==> src/rtl/seq_alu.sv <==
// seq_alu: clocked ALU with a start/busy/done handshake.
// Operations: ADD, INC, AND, OR, XOR, NOT, ROL (one bit per clock) and CLR.
// Defining SEQ_ALU_SUB_EN turns func 3'b111 from CLR into SUB (b - c).
// Result and flags are registered and only change on completion or reset.
module seq_alu #(
    parameter int unsigned WIDTH = 8
) (
    input  logic             clk,
    input  logic             reset,
    input  logic             start,
    input  logic [2:0]       func,
    input  logic [WIDTH-1:0] b,
    input  logic [WIDTH-1:0] c,
    output logic             busy,
    output logic             done,
    output logic [WIDTH-1:0] result,
    output logic             carry,
    output logic             zero,
    output logic             sign
);

    localparam int unsigned SHAMT_W = $clog2(WIDTH);

    localparam logic [2:0] FuncAdd = 3'b000;
    localparam logic [2:0] FuncInc = 3'b001;
    localparam logic [2:0] FuncAnd = 3'b010;
    localparam logic [2:0] FuncOr  = 3'b011;
    localparam logic [2:0] FuncXor = 3'b100;
    localparam logic [2:0] FuncNot = 3'b101;
    localparam logic [2:0] FuncRol = 3'b110;
    localparam logic [2:0] FuncClr = 3'b111;

    typedef enum logic [1:0] {
        StIdle,
        StRot,
        StDone
    } state_e;

    state_e               state_q, state_d;
    logic [WIDTH-1:0]     sh_q, sh_d;
    logic [SHAMT_W-1:0]   cnt_q, cnt_d;
    logic [WIDTH-1:0]     result_q, result_d;
    logic                 carry_q, carry_d;
    logic                 zero_q, zero_d;
    logic                 sign_q, sign_d;

    logic [WIDTH:0]       add_w;
    logic [WIDTH:0]       inc_w;
    logic [WIDTH-1:0]     op_res;
    logic                 op_carry;
    logic [SHAMT_W-1:0]   rol_n;
    logic [WIDTH-1:0]     rot_next;
    logic                 wr_en;
    logic [WIDTH-1:0]     wr_val;
    logic                 wr_carry;

    assign add_w    = {1'b0, b} + {1'b0, c};
    assign inc_w    = {1'b0, b} + (WIDTH+1)'(1);
    assign rol_n    = c[SHAMT_W-1:0];
    assign rot_next = {sh_q[WIDTH-2:0], sh_q[WIDTH-1]};

`ifdef SEQ_ALU_SUB_EN
    logic [WIDTH:0] sub_w;
    // b + ~c + 1; bit WIDTH is the no-borrow flag
    assign sub_w = {1'b0, b} + {1'b0, ~c} + (WIDTH+1)'(1);
`endif

    // Single-cycle operation results from the live inputs (used only on accept)
    always_comb begin
        op_res   = '0;
        op_carry = 1'b0;
        unique case (func)
            FuncAdd: begin
                op_res   = add_w[WIDTH-1:0];
                op_carry = add_w[WIDTH];
            end
            FuncInc: begin
                op_res   = inc_w[WIDTH-1:0];
                op_carry = inc_w[WIDTH];
            end
            FuncAnd: op_res = b & c;
            FuncOr:  op_res = b | c;
            FuncXor: op_res = b ^ c;
            FuncNot: op_res = ~b;
            FuncRol: op_res = b;
            FuncClr: begin
`ifdef SEQ_ALU_SUB_EN
                op_res   = sub_w[WIDTH-1:0];
                op_carry = sub_w[WIDTH];
`else
                op_res   = '0;
`endif
            end
            default: op_res = '0;
        endcase
    end

    // FSM next state, rotate datapath and completion write of result/flags
    always_comb begin
        state_d  = state_q;
        sh_d     = sh_q;
        cnt_d    = cnt_q;
        result_d = result_q;
        carry_d  = carry_q;
        zero_d   = zero_q;
        sign_d   = sign_q;
        wr_en    = 1'b0;
        wr_val   = '0;
        wr_carry = 1'b0;

        unique case (state_q)
            StIdle: begin
                if (start) begin
                    if (func == FuncRol) begin
                        if (rol_n == '0) begin
                            wr_en   = 1'b1;
                            wr_val  = b;
                            state_d = StDone;
                        end else begin
                            sh_d    = b;
                            cnt_d   = rol_n;
                            state_d = StRot;
                        end
                    end else begin
                        wr_en    = 1'b1;
                        wr_val   = op_res;
                        wr_carry = op_carry;
                        state_d  = StDone;
                    end
                end
            end
            StRot: begin
                sh_d  = rot_next;
                cnt_d = cnt_q - SHAMT_W'(1);
                // Last step: carry is the MSB rotated out on this edge
                if (cnt_q == SHAMT_W'(1)) begin
                    wr_en    = 1'b1;
                    wr_val   = rot_next;
                    wr_carry = sh_q[WIDTH-1];
                    state_d  = StDone;
                end
            end
            StDone:  state_d = StIdle;
            default: state_d = StIdle;
        endcase

        if (wr_en) begin
            result_d = wr_val;
            carry_d  = wr_carry;
            zero_d   = (wr_val == '0);
            sign_d   = wr_val[WIDTH-1];
        end
    end

    // State and output registers; reset abandons any rotate in flight
    always_ff @(posedge clk or posedge reset) begin
        if (reset) begin
            state_q  <= StIdle;
            sh_q     <= '0;
            cnt_q    <= '0;
            result_q <= '0;
            carry_q  <= 1'b0;
            zero_q   <= 1'b0;
            sign_q   <= 1'b0;
        end else begin
            state_q  <= state_d;
            sh_q     <= sh_d;
            cnt_q    <= cnt_d;
            result_q <= result_d;
            carry_q  <= carry_d;
            zero_q   <= zero_d;
            sign_q   <= sign_d;
        end
    end

    assign busy   = (state_q != StIdle);
    assign done   = (state_q == StDone);
    assign result = result_q;
    assign carry  = carry_q;
    assign zero   = zero_q;
    assign sign   = sign_q;

endmodule

==> config.mk <==
export PLATFORM = asap7
export DESIGN_NAME = seq_alu
export DESIGN_NICKNAME = d
export VERILOG_FILES = /design/src/rtl/seq_alu.sv
export SDC_FILE = /design/constraint.sdc
export NUM_CORES = 1
export LEC_CHECK = 0
export CAP_MARGIN = 20
export CORE_UTILIZATION = 58
export CORNER = TC
export CTS_CLUSTER_SIZE = 20
export DETAILED_ROUTE_END_ITERATION = 10
export DONT_BUFFER_PORTS = 1
export PLACE_DENSITY = 0.84
export SKIP_CTS_REPAIR_TIMING = 1
export SLEW_MARGIN = 25
export SYNTH_ARGS = -nofsm -noshare
export SYNTH_HDL_FRONTEND = slang
export SYNTH_SLANG_ARGS = --single-unit
==> constraint.sdc <==
# times in ps, capacitances in fF
create_clock -name clk -period 313 [get_ports clk]
set_input_delay 15.65 -clock clk [delete_from_list [all_inputs] [get_ports clk]]
set_output_delay 15.65 -clock clk [all_outputs]
set_load 0.5 [all_outputs]
Word-level counts from Yosys, hierarchy flattened

Cells that the tools add are included.

Bits in registers: 24
Input bits: 22
Word-level logic and storage cells: 65

Add/subtract/negate cells: 3
Eq/ne operators: 14
Mux-type cells: 29
Bitwise gates (word level): 4
Reductions and logical operators: 8

Operator list:

| kind                | number |
|---|---|
| $mux 8              | 7 |
| $pmux 8 s7          | 1 |
| $pmux 8 s2          | 2 |
| $eq 3x3->1 const B  | 4 |
| $add 8x1->9 const B | 1 |
| $add 8x8->9         | 1 |
| $mux 3              | 3 |
| $and 8x8->8         | 1 |
| $logic_not 8->1     | 1 |
| $mux 2              | 4 |
| $ne 2x2->1 const B  | 4 |
| $not 8->8           | 1 |
| $or 8x8->8          | 1 |
| $xor 8x8->8         | 1 |
| $mux 1              | 7 |
| $eq 3x1->1 const B  | 2 |
| $eq 3x2->1 const B  | 2 |
| $logic_not 3->1     | 2 |
| $pmux 1 s2          | 3 |
| $pmux 3 s2          | 1 |
| $pmux 2 s2          | 1 |
| $reduce_and 4->1    | 1 |
| $reduce_bool 2->1   | 2 |
| $sub 3x1->3 const B | 1 |
| other kinds (4)     | 4 |

Depth between registers and ports, before layout

Depth after elaboration: 6
Mapped depth: 10
Mapped depth without buffers: 9

Least setup slack after synthesis

No wires, ideal clock.

Path type: reg2reg
From: reg state_q[1]
To: reg zero_q (netlist: zero)
Library setup time: 20.9 ps
Arrival: 329.0 ps
Required time: 292.1 ps
Setup slack: -36.9 ps
Stages on the path, launching flop included: 11
Clock period less this slack: 349.9 ps
Cells stage by stage: DFFASRHQNx1 INVx1 OR5x1 BUFx3 OA21x2 INVx2 OA21x2 OA21x2 AND2x2 AND5x1 AO32x2

Longest elaborated chain between the ends: 3
Elaborated cells on any way between the ends: 5
Classes of those cells: eq/ne: 1; mux: 2; reduce/logical: 2

RTL lines:

| item                                                 | line | text |
|---|---|---|
| start: declaration                                   | 39   | `state_e state_q, state_d;` |
| start signal: assignment                             | 158  | `state_q <= StIdle;` |
| start signal: assignment                             | 166  | `state_q <= state_d;` |
| $eq 2x1->1 / $logic_not 2->1 (equally long branches) | 111  | `unique case (state_q)` |
| $pmux 8 s2                                           | 111  |  |
| $logic_not 8->1                                      | 150  | `zero_d = (wr_val == '0);` |
| end signal: assignment                               | 171  | `zero_q <= zero_d;` |
| end: declaration                                     | 44   | `logic zero_q, zero_d;` |

Parallel ways exist; a longest one is shown, timed or not.
A chain may end at the register's enable or synchronous reset.

Worst setup path after layout

Same ends and word-level chain as after synthesis.

==> results.cfg <==
[die]
core_um2 = 58.4
io_pins = 35
rows = 28
die_x_um = 9.75
fp.dieArea_um2 = 95.1
fp.dieH_um = 9.75
start_util_pct = 59.7

[worst_setup_path]
arrival_ps = 349
cp-start-kind = flip-flop
crit_path_end_kind = flip-flop
cp_data_required_time_ps = 344
path_class = flip-flop to flip-flop
crit_fanout = 3

[timing]
whs_ps = 2.81
max_slew.worst_pin.slew_ps = 192
post-route-period-util_pct = 102
tns_ps = -4.80
max_slew_margin_pct = 40.2
hold_viol = 0
slew_violations = 0
fin_crit_ps = 318
rsz0062_at_grt = true
finClkSkew_ps = 4.68
setup_viol = 1
fmax_mhz = 3150
timing.final.ws_setup_ps = -4.80

[outcome]
violations = negative setup slack
outcome = finished with violations

[synthesis]
synthFlopType = DFFASRHQNx1
yosysSeqAreaShare_pct = 25.0
yosysUniqueCellTypes = 39
yosys_register_bits = 23
ys_warn_count = 1
async_reset_ff_share_pct = 100
mappedNetlistArea_um2 = 34.9
synth_cells = 300
avgSynthCellArea_um2 = 0.116

[cts]
clk_pin_slew_worst_paths_ps = 37
cts_tree = done
ctsHtreeMaxLevel = 1
numCtsBuffers = 3
ctsLongestPathBuffers = 2
clkLatencyLatePin_ps = 48
cts_root_buf = BUFx2
clkSinkCount = 23

[cells_and_area]
nNetsFinal = 348
area_delta_synth_final_pct = 7.99
final-seq-area_um2 = 8.72
layout.cells.non_filler = 381
fillers = 323
antenna_cells = 0
multiInputGateArea_um2 = 22.0
drive_above_1_share_pct = 31.1

[power_and_ir_drop]
swShare_pct = 35.8
seqPwrFrac_pct = 43.8
peakVddDrop_mv = 2.10
power.switching_mw = 0.131
combinationalPowerShare_pct = 45.9
design_power_total_mw = 0.366
pwr-share-clk_pct = 10.3
p_per_area_mw_per_mm2 = 9730
p_int_mw = 0.235
power_leakage_nw = 27.4

[place]
dpl.hpwl_um = 562
globalplace.congestion = 0.523
dp_slack_ps = 4.75
io_buffer_count = 0
post-place-cells = 364

[flow_run]
drv_cap = 0

[grt]
grt.total_usage_pct = 9.07
overflow = 0
grt_pass1_wl_mm = 1.16
grt_pass1_vias = 2503
grt_start_max_net_pins = 24

[route]
drc = 0
vias = 2830
wl_m2_um = 251
wl_m3_um = 367
vias_per_cell = 7.43
ant_nets = 0
first_pass_iters = 4
drt_iter0_drc = 71
wl_per_cell_um = 1.92
drt-total-wl_um = 731
m4_length_um = 90

[min_path]
holdCritPathClass = input pin to flip-flop
-- cells in the mapped netlist, types with 3 or more instances --
cell	n	area (µm²)
INVx1	50	2.19
DFFASRHQNx1	23	8.72
AO21x1	21	1.84
AND3x1	19	1.66
BUFx2	18	1.31
AND2x2	15	1.31
NAND2x1	14	1.22
OA21x2	14	1.43
OR3x1	14	1.22
AO221x1	13	1.90
OAI21x1	11	1.28
OA211x2	10	1.17
OR2x2	10	0.875
AND4x1	6	0.612
AOI21x1	6	0.700
NOR2x1	6	0.525
XNOR2x2	6	0.962
XOR2x2	6	0.962
AO32x1	5	0.583
AOI22x1	3	0.437
BUFx3	3	0.262
MAJx2	3	0.394
OA22x2	3	0.437
OR4x1	3	0.306
-- power groups by stage --
stage / Clock [mW] / Sequential (mW) / Combinational, mW
after floorplan: 0 / 0.161 / 0.148
after global placement: 0 / 0.163 / 0.161
after detailed placement: 0 / 0.164 / 0.164
after CTS: 0.0380 / 0.161 / 0.164
after global routing: 0.0400 / 0.163 / 0.177
final: 0.0377 / 0.160 / 0.168
-- path summary, 6_finish.rpt --
check | cells past startpoint | slack, ps | to | start
worst max-delay path | 9 | -5 | zero | state_q[1]
worst min-delay path | 4 | 3 | sh_q[5] | b[5]
worst max register to register | 9 | -5 | zero | state_q[1]
worst min register to register | 1 | 54 | result[3] | result[3]
max in group asynchronous | 2 | 269 | carry | reset
min in group asynchronous | 2 | 11 | cnt_q[2] | reset
-- metrics by stage --
stage          area [µm²]  util [%]
3_3_place_gp         36.4      62.3
3_5_place_dp         36.4      62.3
6_report             37.6      64.5
4_1_cts              36.7      62.8
5_1_grt              37.6      64.5
2_1_floorplan        35.8         -
-- kinds of logic (layout without fill, tap and decap cells) --
family,after synthesis,after routing,synth area share [%]
other,1,23,0.125
flip-flops,23,23,25.0
AND/OR/NAND/NOR,92,92,24.0
XOR/XNOR,14,14,6.52
adder cells (fa/ha/maj),3,3,1.13
buffers and inverters,74,77,11.8
AO/OA/AOI/OAI,93,93,31.4
-- final cells by class --
class,instances,area share (%)
clock buffer,4,0.775
inverter,51,5.96
multi-input combinational,202,58.4
sequential,23,23.2
tap,56,4.34
tie,23,2.67
timing repair buffer,22,4.69
-- routing by layer --
metal,share of wire [%],GRT usage (%)
M2,34,21.1
M3,50,18.5
M4,12,1.73
M5,2.7,2.46
M6,0,0
M7,0,0
-- registers in the layout, indices dropped and copies added, names as in the netlist --
| signal | count |
|---|---|
| result | 8 |
| cnt_q | 3 |
| carry | 1 |
| state_q | 2 |
| zero | 1 |
| sh_q | 8 |
-- placed cells by master (no fill, tap or decap), types with 10 or more instances in the layout --
cell type | Yosys | final
TIEHIx1 | 1 | 23
AO221x1 | 13 | 13
OR3x1 | 14 | 14
AND2x2 | 15 | 15
DFFASRHQNx1 | 23 | 23
INVx1 | 50 | 50
AND3x1 | 19 | 19
OR2x2 | 10 | 10
BUFx2 | 18 | 15
OA21x2 | 14 | 14
BUFx3 | 3 | 11
OA211x2 | 10 | 10
NAND2x1 | 14 | 14
OAI21x1 | 11 | 11
AO21x1 | 21 | 21
-- worst max-delay path: stages (launching register included) --
cell	delay (ps)
DFFASRHQNx1	69
INVx1	15
OR5x1	53
OA21x2	24
INVx2	9
OA21x2	23
OA21x2	25
AND2x2	20
AND5x1	35
AO32x2	28
No activity file was read; power rests on OpenSTA's default activity.
